[src/rtl/comparator_rr_scheduler.sv]
// Round-robin scheduler sharing one external W-bit magnitude comparator among N requesters.
// Optional completed-transaction counter on txn_cnt is enabled by defining CMP_TXN_COUNT_EN.
module comparator_rr_scheduler #(
  parameter int N = 4,
  parameter int W = 4
) (
  input  logic           clk,
  input  logic           rst,
  input  logic [N-1:0]   req,
  input  logic [N*W-1:0] a_in,
  input  logic [N*W-1:0] b_in,
  output logic [N-1:0]   gnt,
  output logic [N-1:0]   done,
  output logic           res_lt,
  output logic           res_gt,
  output logic           res_eq,
  output logic           busy,
  output logic [W-1:0]   cmp_a,
  output logic [W-1:0]   cmp_b,
  input  logic           cmp_lt,
  input  logic           cmp_gt,
  input  logic           cmp_eq,
  output logic [7:0]     txn_cnt
);

  localparam int PW = (N > 1) ? $clog2(N) : 1;
  localparam logic [PW-1:0] PTR_RST = PW'(N - 1);

  typedef enum logic [1:0] {
    ST_IDLE,
    ST_DRIVE,
    ST_DONE
  } state_t;

  state_t        state_q, state_d;
  logic [PW-1:0] ptr_q, ptr_d;
  logic [PW-1:0] win_q, win_d;
  logic [N-1:0]  gnt_q, gnt_d;
  logic [N-1:0]  done_q, done_d;
  logic          res_lt_q, res_lt_d;
  logic          res_gt_q, res_gt_d;
  logic          res_eq_q, res_eq_d;
  logic [W-1:0]  cmp_a_q, cmp_a_d;
  logic [W-1:0]  cmp_b_q, cmp_b_d;

  logic          found;
  logic [PW-1:0] win_idx;
  logic [W-1:0]  sel_a, sel_b;

  // Search starts one past the last winner so every requester gets a turn.
  always_comb begin
    found   = 1'b0;
    win_idx = '0;
    for (int k = 1; k <= N; k++) begin
      for (int i = 0; i < N; i++) begin
        if (!found && req[i] && (((int'(ptr_q) + k) % N) == i)) begin
          found   = 1'b1;
          win_idx = PW'(i);
        end
      end
    end
  end

  always_comb begin
    sel_a = '0;
    sel_b = '0;
    for (int i = 0; i < N; i++) begin
      if (win_idx == PW'(i)) begin
        sel_a = a_in[i*W +: W];
        sel_b = b_in[i*W +: W];
      end
    end
  end

  always_comb begin
    state_d  = state_q;
    ptr_d    = ptr_q;
    win_d    = win_q;
    gnt_d    = gnt_q;
    done_d   = done_q;
    res_lt_d = res_lt_q;
    res_gt_d = res_gt_q;
    res_eq_d = res_eq_q;
    cmp_a_d  = cmp_a_q;
    cmp_b_d  = cmp_b_q;
    unique case (state_q)
      ST_IDLE: begin
        if (found) begin
          win_d   = win_idx;
          cmp_a_d = sel_a;
          cmp_b_d = sel_b;
          gnt_d   = N'(1) << win_idx;
          state_d = ST_DRIVE;
        end
      end
      ST_DRIVE: begin
        // Comparator outputs are taken as-is after a full cycle of stable operands.
        res_lt_d = cmp_lt;
        res_gt_d = cmp_gt;
        res_eq_d = cmp_eq;
        done_d   = gnt_q;
        ptr_d    = win_q;
        state_d  = ST_DONE;
      end
      ST_DONE: begin
        done_d  = '0;
        gnt_d   = '0;
        state_d = ST_IDLE;
      end
      default: state_d = ST_IDLE;
    endcase
  end

  always_ff @(posedge clk or posedge rst) begin
    if (rst) begin
      state_q  <= ST_IDLE;
      ptr_q    <= PTR_RST;
      win_q    <= '0;
      gnt_q    <= '0;
      done_q   <= '0;
      res_lt_q <= 1'b0;
      res_gt_q <= 1'b0;
      res_eq_q <= 1'b0;
      cmp_a_q  <= '0;
      cmp_b_q  <= '0;
    end else begin
      state_q  <= state_d;
      ptr_q    <= ptr_d;
      win_q    <= win_d;
      gnt_q    <= gnt_d;
      done_q   <= done_d;
      res_lt_q <= res_lt_d;
      res_gt_q <= res_gt_d;
      res_eq_q <= res_eq_d;
      cmp_a_q  <= cmp_a_d;
      cmp_b_q  <= cmp_b_d;
    end
  end

`ifdef CMP_TXN_COUNT_EN
  logic [7:0] txn_cnt_q, txn_cnt_d;

  // Counts DRIVE->DONE edges; free-running 8-bit wrap is intended.
  always_comb begin
    txn_cnt_d = txn_cnt_q;
    if (state_q == ST_DRIVE) begin
      txn_cnt_d = txn_cnt_q + 8'd1;
    end
  end

  always_ff @(posedge clk or posedge rst) begin
    if (rst) begin
      txn_cnt_q <= 8'd0;
    end else begin
      txn_cnt_q <= txn_cnt_d;
    end
  end

  assign txn_cnt = txn_cnt_q;
`else
  assign txn_cnt = 8'd0;
`endif

  assign gnt    = gnt_q;
  assign done   = done_q;
  assign res_lt = res_lt_q;
  assign res_gt = res_gt_q;
  assign res_eq = res_eq_q;
  assign cmp_a  = cmp_a_q;
  assign cmp_b  = cmp_b_q;
  assign busy   = (state_q != ST_IDLE);

endmodule
[config.mk]
export PLATFORM = asap7
export DESIGN_NAME = comparator_rr_scheduler
export DESIGN_NICKNAME = d
export VERILOG_FILES = /design/src/rtl/comparator_rr_scheduler.sv
export SDC_FILE = /design/constraint.sdc
export NUM_CORES = 1
export LEC_CHECK = 0
export BUFFER_PORTS_ARGS = -buffer_cell BUFx2_ASAP7_75t_R
export CAP_MARGIN = 25
export CORE_UTILIZATION = 50
export CORNER = TC
export DETAILED_ROUTE_END_ITERATION = 8
export GPL_TIMING_DRIVEN = 0
export PLACE_DENSITY = 0.92
export SLEW_MARGIN = 20
export SYNTH_ARGS = -nofsm -noshare
export SYNTH_HDL_FRONTEND = slang
export SYNTH_SLANG_ARGS = --single-unit
[constraint.sdc]
# times in ps, capacitances in fF
create_clock -name clk -period 330 [get_ports clk]
set_input_delay 16.5 -clock clk [delete_from_list [all_inputs] [get_ports clk]]
set_output_delay 16.5 -clock clk [all_outputs]
set_load 1 [all_outputs]
## After elaboration in Yosys (flattened, before gate mapping)

Index checks and enable logic that the tools add are counted.

- Eq/ne operators: 18
- Muxes and demuxes: 44
- Multiply operators: 0
- Reductions and logical operators: 61
- Bitwise logic cells: 4
- $add $sub $neg: 4
- Divide/modulo/power cells: 0
- Shifts and indexed selects: 1
- $lt $le $gt $ge: 0

Operators with widths:

| kind | number |
|---|---|
| 32-bit zero test | 4 |
| 4-bit two-way mux | 9 |
| 1-bit logical AND | 31 |
| 2-bit two-way mux | 15 |
| 3-bit equality test, second input constant | 8 |
| 1-bit two-way mux | 17 |
| 4-bit case mux with 2 select lines | 2 |
| 1-bit zero test | 15 |
| 3-bit by 2-bit equality test with 1-bit output, second input constant | 4 |
| 2-bit OR reduction | 4 |
| 2-bit equality test, second input constant | 3 |
| 2-bit nonzero test | 3 |
| 2-bit by 1-bit adder with 2-bit output, second input constant | 2 |
| 2-bit adder, second input constant | 2 |
| 1-bit bitwise AND, first input constant | 4 |
| 2-bit by 1-bit equality test with 1-bit output, second input constant | 2 |
| 2-bit zero test | 2 |
| 2-bit case mux with 2 select lines | 1 |
| 2-bit AND reduction | 2 |
| 1-bit by 2-bit left shift with 4-bit output, first input constant | 1 |
| 2-bit != test, second input constant | 1 |

- Latch bits: 0
- Logic and storage cells: 142
- Input port bits: 41
- Register bits: 25
- Output and inout port bits: 28
- ROM bits: 0
- Bits in writable memories: 0
- Memories kept: 0

## Depth between registers and ports, before layout

Gate-level depths: netlist (run 1).

- Word-level depth: 71
- Depth in mapped cells: 7
- Gate-level depth less buffers: 5

## Least setup slack after synthesis (run 1)

Ideal clock, no wire load.

- Path type: reg-to-reg
- Start: reg ptr_q[1]
- End: reg cmp_a_q[0], in the netlist cmp_a[0]
- Setup slack: 69.6 ps
- Buffers on the path: 1
- Required time: 321.5 ps
- Stages on the path, launching flop included: 7
- Library setup time: 8.5 ps
- Clock period less this slack: 260.4 ps
- Arrival time: 251.8 ps
- Cells stage by stage: DFFASRHQNx1 INVx1 AO22x1 AO32x1 BUFx6f AO222x2 OA22x2

- Word-level cells in the longest chain between the ends: 71
- Elaborated cells on any way between the ends: 114
- Those cells by class: add/sub: 4; eq/ne: 15; mux: 35; bitwise: 4; reduce/logical: 56

RTL lines:

| item | line | RTL |
|---|---|---|
| from (decl) | 36 | `logic [PW-1:0] ptr_q, ptr_d;` |
| from (signal assigned) | 128 | `ptr_q <= ptr_d;` |
| 2-bit by 1-bit adder with 2-bit output | 56 | `if (!found && req[i] && (((int'(ptr_q) + k) % N) == i)) begin` |
| 2-bit OR reduction (no source line) | -- |  |
| 1-bit bitwise AND (no source line) | -- |  |
| 32-bit zero test | 56 |  |
| 1-bit logical AND | 56 |  |
| 1-bit two-way mux | 56 |  |
| 1-bit zero test | 56 |  |
| 1-bit logical AND (2 in a row) | 56 |  |
| [... 49 more ...] | -- |  |
| 1-bit zero test | 56 |  |
| 1-bit logical AND (2 in a row) | 56 |  |
| 1-bit two-way mux | 56 |  |
| 1-bit zero test | 56 |  |
| 1-bit logical AND (2 in a row) | 56 |  |
| 2-bit two-way mux | 56 |  |
| 2-bit zero test | 68 | `if (win_idx == PW'(i)) begin` |
| 4-bit two-way mux (4 in a row) | 68 |  |
| to (signal assigned) | 135 | `cmp_a_q <= cmp_a_d;` |
| to (decl) | 43 | `logic [W-1:0] cmp_a_q, cmp_a_d;` |

Parallel ways exist; a longest one is shown, timed or not.
A chain may end at the register's enable or synchronous reset.

## Final worst setup path (run 1)

- Start: reg ptr_q[1]
- End: reg cmp_a_q[3], in the netlist cmp_a[3]

The elaborated chain is that of the path after synthesis.

==> results of run 1 <==
stage by stage:
step	worst slack (ps)	instance area, sq um	power [mW]
floorplan	69.6	23.8	0.426
global placement	53.3	29.5	0.496
detailed placement	51.5	29.5	0.502
CTS	32.7	30.2	0.543
global route	21.8	30.4	0.564
finish	31.0	30.4	0.543
final cells by class:
cell class	instances	area (sq um)	area share, %
Timing Repair Buffer	67	4.88	16.1
Buffer	17	1.49	4.89
Multi-Input combinational cell	90	10.2	33.4
Clock buffer	4	0.292	0.959
Sequential cell	25	9.48	31.2
Inverter	29	1.27	4.17
Tie cell	33	1.44	4.75
Tap cell	48	1.40	4.60
how the worst max path moves through the flow:
| stage | startpoint | end | slack (ps) | depth (start not counted) |
|---|---|---|---|---|
| after floorplan | ptr_q[1]$_DFFE_PP1P_ | cmp_a[0]$_DFFE_PP0P_ | 70 | 6 |
| after global placement | ptr_q[1]$_DFFE_PP1P_ | cmp_b[0]$_DFFE_PP0P_ | 53 | 6 |
| after detailed placement | ptr_q[1]$_DFFE_PP1P_ | cmp_a[3]$_DFFE_PP0P_ | 51 | 6 |
| after CTS | ptr_q[1]$_DFFE_PP1P_ | cmp_a[3]$_DFFE_PP0P_ | 33 | 7 |
| after global routing | ptr_q[1]$_DFFE_PP1P_ | cmp_a[3]$_DFFE_PP0P_ | 22 | 7 |
| final | ptr_q[1]$_DFFE_PP1P_ | cmp_a[3]$_DFFE_PP0P_ | 31 | 7 |
power groups by stage:
stage | sequential [mW] | clock (mW) | combinational, mW
finish | 0.177 | 0.0382 | 0.328
global route | 0.179 | 0.0412 | 0.343
CTS | 0.177 | 0.0387 | 0.327
detailed placement | 0.180 | 0 | 0.322
global placement | 0.179 | 0 | 0.316
floorplan | 0.177 | 0 | 0.249
registers in the layout, indices dropped and copies added (netlist names):
signal	flops
res_gt	1
res_lt	1
gnt	4
res_eq	1
cmp_a	4
done	4
cmp_b	4
win_q	2
ptr_q	2
state_q	2
worst register-to-register path, stage delays in order (launching register included):
cell	delay [ps]
DFFASRHQNx1	88
INVx1	36
AO21x1	30
OA211x2	35
BUFx2	31
AO22x1	34
AOI21x1	13
BUFx2	19
routing by layer:
metal | wire length, microns | track usage, % | up-vias
M1 | - | - | 734
M2 | 163 | 17.0 | 1008
M3 | 243 | 16.3 | 159
M4 | 52 | 2.32 | 60
M5 | 55 | 5.43 | 0
M6 | 0 | 0 | 0
M7 | 0 | 0 | -
synth_stat cells (all sizes together):
cell       count  area share (%)
OAI21          1            0.52
AND2           3             1.2
XNOR2          1            0.71
NAND2          9             3.5
BUF           17             6.6
NOR2           7             3.0
DFFASRHQN     25              42
AO221          1            0.65
TIELO          1            0.19
OR2            2            0.91
AND3           1            0.39
OA211          7             3.6
AO22           3             1.8
AO32           5             2.6
OA22           7             4.5
INV           29             5.6
AOI22          1            0.65
OR4            1            0.45
AOI211         2             1.6
OAI22          1            0.65
OA21          10             4.5
TIEHI          1            0.19
AOI21          3             1.6
OR3            3             1.2
AO222          7             5.4
AO21          15             5.8
cells by family (layout without fill, tap and decap cells):
kind of cell,after synthesis,count (layout)
XOR/XNOR,1,1
other,2,33
flip-flops,25,25
buffers and inverters,46,117
AND/OR/NAND/NOR,26,26
AO/OA/AOI/OAI,63,63
==> flow_metrics.env, run 1 <==
export IMPL_status="finished, final reports clean"
export IMPL_start_util_pct=52.2
export IMPL_clk_pin_slew_worst_paths_ps=40
export IMPL_routed_via_density=6.27
export IMPL_p_sw_share_pct=37.7
export IMPL_coreArea_sq_um=43.0
export IMPL_pwr_share_clk_pct=7.0
export IMPL_p_per_area_mw_per_mm2=17800
export IMPL_finalCriticalPeriod_ps=299
export IMPL_dieArea_sq_um=75.8
export IMPL_fin_tns_setup_ps=0
export IMPL_synth_area_sq_um=22.5
export IMPL_grt_setup_unrepaired="no"
export IMPL_grt_pass1_wl_microns=813
export IMPL_syn_avg_cell_area_sq_um=0.138
export IMPL_first_pass_iters=2
export IMPL_fin_crit_sh_pct=90.6
export IMPL_yosys_warnings=1
export IMPL_h_tree_depth=1
export IMPL_hold_viol=0
export IMPL_syn_inst=163
export IMPL_routed_wl_microns=515
export IMPL_grt_max_degree=26
export IMPL_grt_total_usage_pct=8.36
export IMPL_path_cells="INVx1 > AO21x1 > OA211x2 > BUFx2 > AO22x1 > AOI21x1 > BUFx2"
export IMPL_r2r_start="ptr_q[1]$_DFFE_PP1P_"
export IMPL_path_buf_inv=3
export IMPL_pwr_share_comb_pct=60.4
export IMPL_synth_comb_area_leader="compound AO/OA/AOI/OAI gates"
export IMPL_fp_dieH_microns=8.71
export IMPL_wl_per_cell_microns=1.65
export IMPL_grt_pass1_vias=1844
export IMPL_worstSetupPathType="reg2reg"
export IMPL_hp_start="cmp_lt"
export IMPL_drive_gt1_share_pct=47.5
export IMPL_area_growth_pct=35.3
export IMPL_synth_cell_types=30
export IMPL_synth_simple_area_share_pct=10.6
export IMPL_switchingPower_mw=0.205
export IMPL_maxSlewViolCount=0
export IMPL_grt_ovfl_total=0
export IMPL_arrival_ps=334
export IMPL_relSlewSlack_pct=29.6
export IMPL_ys_seq_elements=25
export IMPL_nets=307
export IMPL_cpMostUsedCell="BUFx2"
export IMPL_min_path_type="in2reg"
export IMPL_dp_final_hpwl_microns=413
export IMPL_r2r_end="cmp_a[3]$_DFFE_PP0P_"
export IMPL_drt_initial_drc_count=49
export IMPL_power_frac_seq_pct=32.5
export IMPL_worstMarginPinSlew_ps=225
export IMPL_placedCellCount=301
export IMPL_internal_power_mw=0.338
export IMPL_skew_ps=4.27
export IMPL_critPathRequiredTime_ps=365
export IMPL_synthAdderAreaFrac_pct=0
export IMPL_crit_family="compound AO/OA/AOI/OAI gates"
export IMPL_hold_buffers=5
export IMPL_ioPinCount=69
export IMPL_clock_path_buffers=2
export IMPL_ctsResizeCount=0
export IMPL_place_gp_congestion=0.512
export IMPL_fillers=226
export IMPL_fmax_mhz=3340
export IMPL_clk_latency_ps=49
export IMPL_hold_ws_ps=1.88
export IMPL_r2r_cells=7
export IMPL_hold_path_depth=3
export IMPL_fin_cells=313
export IMPL_post_cts_setup_buffers=0
export IMPL_cts_sinks=25
export IMPL_setup_viol=0
export IMPL_worstPathMaxFanout=9
export IMPL_synth_seq_area_share_pct=42.2
export IMPL_antenna_cells=0
export IMPL_ir_drop_mv=4.03
export IMPL_p_leak_nw=20.0
export IMPL_cts_tree="done"
export IMPL_cap_viol_max_count=0
export IMPL_ant_nets=0
export IMPL_final_util_pct=70.7
export IMPL_max_stage_delay_ps=88
export IMPL_die_w_microns=8.71
export IMPL_cts_root_buf="BUFx2"
export IMPL_layout_commonest_cell="BUFx2"
export IMPL_worstHoldEndpoint="res_lt$_DFFE_PP0P_"
export IMPL_num_rows=24
export IMPL_vias=1961
export IMPL_crit_path_start_kind="flop"
export IMPL_r2r_setup_slack_ps=31
export IMPL_endpoint_kind="flop"
export IMPL_cts_buffers=3
export IMPL_yosys_area_share_xor_xnor_pct=0.713
export IMPL_critPathSlowestCell="DFFASRHQNx1"
export IMPL_io_buffers=59
export IMPL_synth_compound_area_share_pct=33.9
export IMPL_drc=0
export IMPL_final_cell_mix="BUFx2, INVx1, DFFASRHQNx1, TIEHIx1, AO21x1"
Power figures use the tool's default switching activity.
==> inputs of run 2 (changes only) <==
- CORE_UTILIZATION: 50 -> 54
- PLACE_DENSITY: 0.92 -> 0.95
- clock period: 330 -> 350 ps (I/O delays scaled with it)
==> run 2 against run 1 <==
Critical path depth is the same. Cell count down 1.6%. Register-to-register slack better by 14 ps. Largest power group unchanged.
==> flow_metrics.env, run 2 (synthesized netlist as in run 1, its figures left out) <==
export IMPL_status="finished, final reports clean"
export IMPL_nets=304
export IMPL_ctsResizeCount=0
export IMPL_final_cell_mix="BUFx2, INVx1, DFFASRHQNx1, TIEHIx1, AO21x1"
export IMPL_place_area_sq_um=29.5
export IMPL_cap_viol_max_count=0
export IMPL_num_rows=23
export IMPL_switchingPower_mw=0.192
export IMPL_p_total_mw=0.511
export IMPL_hold_ws_ps=0.130
export IMPL_first_pass_iters=2
export IMPL_path_cells="INVx1 > AO21x1 > OA211x2 > BUFx2 > AO22x1 > AOI21x1 > BUFx2"
export IMPL_place_gp_congestion=0.497
export IMPL_crit_path_start_kind="flop"
export IMPL_fin_area_sq_um=30.1
export IMPL_relSlewSlack_pct=32.1
export IMPL_cts_root_buf="BUFx2"
export IMPL_die_w_microns=8.45
export IMPL_vias=1919
export IMPL_fin_tns_setup_ps=0
export IMPL_grt_setup_unrepaired="no"
export IMPL_area_growth_pct=34.0
export IMPL_grt_ovfl_total=0
export IMPL_critPathSlowestCell="DFFASRHQNx1"
export IMPL_cts_sinks=25
export IMPL_pwr_share_clk_pct=7.2
export IMPL_internal_power_mw=0.318
export IMPL_hold_viol=0
export IMPL_skew_ps=4.70
export IMPL_min_path_type="in2reg"
export IMPL_worstPathMaxFanout=9
export IMPL_h_tree_depth=1
export IMPL_routed_via_density=6.23
export IMPL_clk_pin_slew_worst_paths_ps=41
export IMPL_grt_pass1_vias=1838
export IMPL_worstMarginPinSlew_ps=217
export IMPL_worstSetupPathType="reg2reg"
export IMPL_layout_setup_ws_ps=44.7
export IMPL_routed_wl_microns=492
export IMPL_drive_gt1_share_pct=46.9
export IMPL_crit_family="compound AO/OA/AOI/OAI gates"
export IMPL_fmax_mhz=3280
export IMPL_fin_crit_sh_pct=87.2
export IMPL_maxSlewViolCount=0
export IMPL_antenna_cells=0
export IMPL_drt_initial_drc_count=35
export IMPL_layout_commonest_cell="BUFx2"
export IMPL_max_stage_delay_ps=90
export IMPL_detailedPlace_worstSlack_ps=69.7
export IMPL_fp_dieH_microns=8.45
export IMPL_post_cts_setup_buffers=0
export IMPL_wl_per_cell_microns=1.60
export IMPL_path_buf_inv=3
export IMPL_critPathRequiredTime_ps=386
export IMPL_power_frac_seq_pct=32.6
export IMPL_dp_final_hpwl_microns=386
export IMPL_grt_pass1_wl_microns=794
export IMPL_clock_path_buffers=2
export IMPL_endpoint_kind="flop"
export IMPL_dieArea_sq_um=71.4
export IMPL_clk_latency_ps=50
export IMPL_final_util_pct=75.5
export IMPL_fin_cells=308
export IMPL_ant_nets=0
export IMPL_grt_total_usage_pct=8.84
export IMPL_grt_max_degree=26
export IMPL_arrival_ps=341
export IMPL_cpMostUsedCell="BUFx2"
export IMPL_ioPinCount=69
export IMPL_p_per_area_mw_per_mm2=16900
export IMPL_cts_buffers=3
export IMPL_p_sw_share_pct=37.7
export IMPL_setup_viol=0
export IMPL_placedCellCount=299
export IMPL_io_buffers=59
export IMPL_start_util_pct=56.3
export IMPL_p_leak_nw=19.8
export IMPL_cts_tree="done"
export IMPL_finalCriticalPeriod_ps=305
export IMPL_pwr_share_comb_pct=60.3
export IMPL_drc=0
export IMPL_ir_drop_mv=6.10
export IMPL_coreArea_sq_um=39.9
-- run 2: layout make-up --
class                   instances  area (sq um)
plain buffers                  17          1.49
clock buffers                   4         0.292
fillers                       216          9.77
inverters                      29          1.27
multi-input cells              90          10.2
flip-flops and latches         25          9.48
well taps                      46          1.34
tie cells                      33          1.44
repair buffers                 64          4.67
-- run 2: what timing repair did --
action,4_1_cts,5_1_grt
endpoints found under the hold margin,2,0
endpoints found under the setup margin,0,0
hold buffers,5,0
-- run 2: worst reg2reg max path: stages, from the launching register on --
cell	delay, ps
DFFASRHQNx1	90
INVx1	37
AO21x1	30
OA211x2	34
BUFx2	31
AO22x1	35
AOI21x1	14
BUFx2	20
-- run 2: path summary, 6_finish.rpt --
check | endpoint | cells after the start | slack (ps) | from
setup / recovery | cmp_a[3]$_DFFE_PP0P_ | 7 | 45 | ptr_q[1]$_DFFE_PP1P_
hold / removal | res_eq$_DFFE_PP0P_ | 3 | 0.1 | cmp_eq
setup reg to reg | cmp_a[3]$_DFFE_PP0P_ | 7 | 45 | ptr_q[1]$_DFFE_PP1P_
hold reg to reg | win_q[1]$_DFFE_PP0P_ | 1 | 57 | win_q[1]$_DFFE_PP0P_
max in group asynchronous | ptr_q[1]$_DFFE_PP1P_ | 2 | 249 | rst
min in group asynchronous | cmp_a[0]$_DFFE_PP0P_ | 2 | 14 | rst
-- run 2: metal layers --
layer	track usage [%]	share of wire (%)	vias to the layer above	wire length, microns
M1	-	-	728	-
M2	18.6	32	997	159
M3	17.3	47	142	229
M4	2.34	9.1	52	45
M5	5.48	12	0	57
M6	0	0	0	0
M7	0	0	-	0
-- run 2: power by group through the flow --
stage	sequential (mW)	combinational (mW)	clock, mW
after floorplan	0.167	0.235	0
after global placement	0.169	0.298	0
after detailed placement	0.170	0.302	0
after CTS	0.167	0.307	0.0364
after global routing	0.168	0.322	0.0385
final	0.166	0.308	0.0366
==> inputs of run 3 (changes only) <==
- CAP_MARGIN: 25 -> 20
- SETUP_SLACK_MARGIN: not set -> 50.0
==> run 3 against run 2 <==
Critical path depth is 1 lower. Global-route usage rose by 0.14 points. Power is 0.47% lower. Die area unchanged. Register-to-register slack gained 16 ps. Largest cell class unchanged.
==> flow_metrics.env, run 3 (synthesized netlist as in run 1, its figures left out) <==
export IMPL_critPathSlowestCell="DFFASRHQNx1"
export IMPL_critical_path_depth=6
export IMPL_r2r_setup_slack_ps=61
export IMPL_setup_worst_path_start="ptr_q[1]$_DFFE_PP1P_"
export IMPL_setup_viol=0
export IMPL_p_total_mw=0.508
export IMPL_fp_dieH_microns=8.45
export IMPL_drt_initial_drc_count=44
export IMPL_ant_nets=0
export IMPL_final_cell_mix="BUFx2, INVx1, DFFASRHQNx1, TIEHIx1, AO21x1"
export IMPL_crit_path_start_kind="flop"
export IMPL_worstSetupPathType="reg2reg"
export IMPL_layout_commonest_cell="BUFx2"
export IMPL_multi_input_area_sq_um=10.2
export IMPL_grt_ovfl_total=0
export IMPL_arrival_ps=338
export IMPL_grt_util_m2_pct=18.5
export IMPL_grt_util_m4_pct=2.52
export IMPL_nets=305
export IMPL_hold_viol=0
export IMPL_drive_gt1_share_pct=47.1
export IMPL_grt_max_degree=26
export IMPL_p_per_area_mw_per_mm2=16800
export IMPL_clock_path_buffers=2
export IMPL_grt_total_usage_pct=8.98
export IMPL_skew_ps=4.58
export IMPL_dieArea_sq_um=71.4
export IMPL_relSlewSlack_pct=32.2
export IMPL_clk_latency_ps=50
export IMPL_drc=0
export IMPL_detailedPlace_worstSlack_ps=69.7
export IMPL_cts_sinks=25
export IMPL_wl_per_cell_microns=1.62
export IMPL_path_buf_inv=2
export IMPL_fin_tns_setup_ps=0
export IMPL_io_buffers=59
export IMPL_m3_usage_pct=17.7
export IMPL_cts_buffers=3
export IMPL_r2r_cells=6
export IMPL_first_pass_iters=2
export IMPL_area_growth_pct=34.4
export IMPL_crit_family="compound AO/OA/AOI/OAI gates"
export IMPL_fin_area_sq_um=30.2
export IMPL_die_w_microns=8.45
export IMPL_endpoint_kind="flop"
export IMPL_grt_pass1_vias=1813
export IMPL_place_gp_congestion=0.497
export IMPL_hold_path_depth=3
export IMPL_min_path_type="in2reg"
export IMPL_routed_wl_microns=501
export IMPL_cts_tree="done"
export IMPL_fmax_mhz=3460
export IMPL_gr_max_usage_layer="M2"
export IMPL_ioPinCount=69
export IMPL_max_stage_delay_ps=90
export IMPL_path_cells="INVx1 > AO22x1 > AO32x1 > BUFx6f > AO222x2 > OA22x2"
export IMPL_layout_setup_ws_ps=60.9
export IMPL_fin_crit_sh_pct=82.6
export IMPL_r2r_start="ptr_q[1]$_DFFE_PP1P_"
export IMPL_status="finished, final reports clean"
export IMPL_ff_latch_area_sq_um=9.48
export IMPL_start_util_pct=56.3
export IMPL_ir_drop_mv=6.04
export IMPL_fillers=218
export IMPL_grt_pass1_wl_microns=799
export IMPL_maxSlewViolCount=0
export IMPL_r2r_end="cmp_a[1]$_DFFE_PP0P_"
export IMPL_finalCriticalPeriod_ps=289
export IMPL_worstMarginPinSlew_ps=217
export IMPL_p_leak_nw=19.8
export IMPL_antenna_cells=0
export IMPL_num_rows=23
export IMPL_critPathRequiredTime_ps=399
export IMPL_vias=1928
export IMPL_cap_viol_max_count=0
export IMPL_grt_setup_unrepaired="no"
export IMPL_crit_path_end="cmp_a[1]$_DFFE_PP0P_"
export IMPL_h_tree_depth=1
export IMPL_coreArea_sq_um=39.9
export IMPL_final_util_pct=75.7
export IMPL_place_area_sq_um=29.5
export IMPL_worstPathMaxFanout=8
export IMPL_clk_pin_slew_worst_paths_ps=41
export IMPL_cts_root_buf="BUFx2"
export IMPL_routed_via_density=6.24
export IMPL_dp_final_hpwl_microns=386
[run 3: cell types whose count changed in the layout (fill, tap and decap cells not counted), sizes merged]
cell / previous run / this run
BUF: 85 / 86
[run 3: through the flow]
| step | cells | hold slack [ps] |
|---|---|---|
| after detailed placement | 299 | 43.0 |
| after floorplan | 194 | 24.1 |
| after global placement | 299 | 43.0 |
| final | 309 | 0.109 |
| after global routing | 309 | 0.207 |
| after CTS | 309 | 0.418 |
[run 3: worst min-delay path by stage]
stage / from / end / slack, ps
3_5_place_dp: a_in[3] / cmp_a[3]$_DFFE_PP0P_ / 43
6_report: cmp_eq / res_eq$_DFFE_PP0P_ / 0.1
4_1_cts: cmp_eq / res_eq$_DFFE_PP0P_ / 0.4
5_1_grt: cmp_eq / res_eq$_DFFE_PP0P_ / 0.2
2_1_floorplan: a_in[3] / cmp_a[3]$_DFFE_PP0P_ / 24
3_3_place_gp: a_in[3] / cmp_a[3]$_DFFE_PP0P_ / 43
[run 3: layer usage]
| metal | vias to the layer above | share of wire (%) | wire [microns] |
|---|---|---|---|
| M7 | - | 0 | 0 |
| M6 | 0 | 0 | 0 |
| M5 | 0 | 12 | 59 |
| M4 | 52 | 9.4 | 47 |
| M3 | 140 | 47 | 234 |
| M2 | 1006 | 32 | 158 |
| M1 | 730 | - | - |
[run 3: final cells by class]
| type | instances | area share [%] |
|---|---|---|
| timing repair buffer | 65 | 15.7 |
| multi-input combinational | 90 | 33.6 |
| tap | 46 | 4.44 |
| clock buffer | 4 | 0.965 |
| tie | 33 | 4.78 |
| buffer | 17 | 4.92 |
| sequential | 25 | 31.4 |
| inverter | 29 | 4.20 |
[run 3: tightest hold or removal path, stage by stage]
cell and delay (ps):
BUFx2 15, OR3x1 25, OA21x2 16
[run 3: power breakdown]
| part | switching [mW] | total (mW) | leakage (nW) | internal [mW] |
|---|---|---|---|---|
| Clock | 0.0250 | 0.0367 | 0.273 | 0.0117 |
| Combinational | 0.145 | 0.305 | 15.2 | 0.160 |
| Sequential | 0.0218 | 0.166 | 4.38 | 0.144 |
[run 3: what timing repair did]
item                      in CTS  in global routing
resized for setup              0                  0
hold endpoints to repair       2                  0
hold buffers                   6                  0
setup buffers                  0                  0
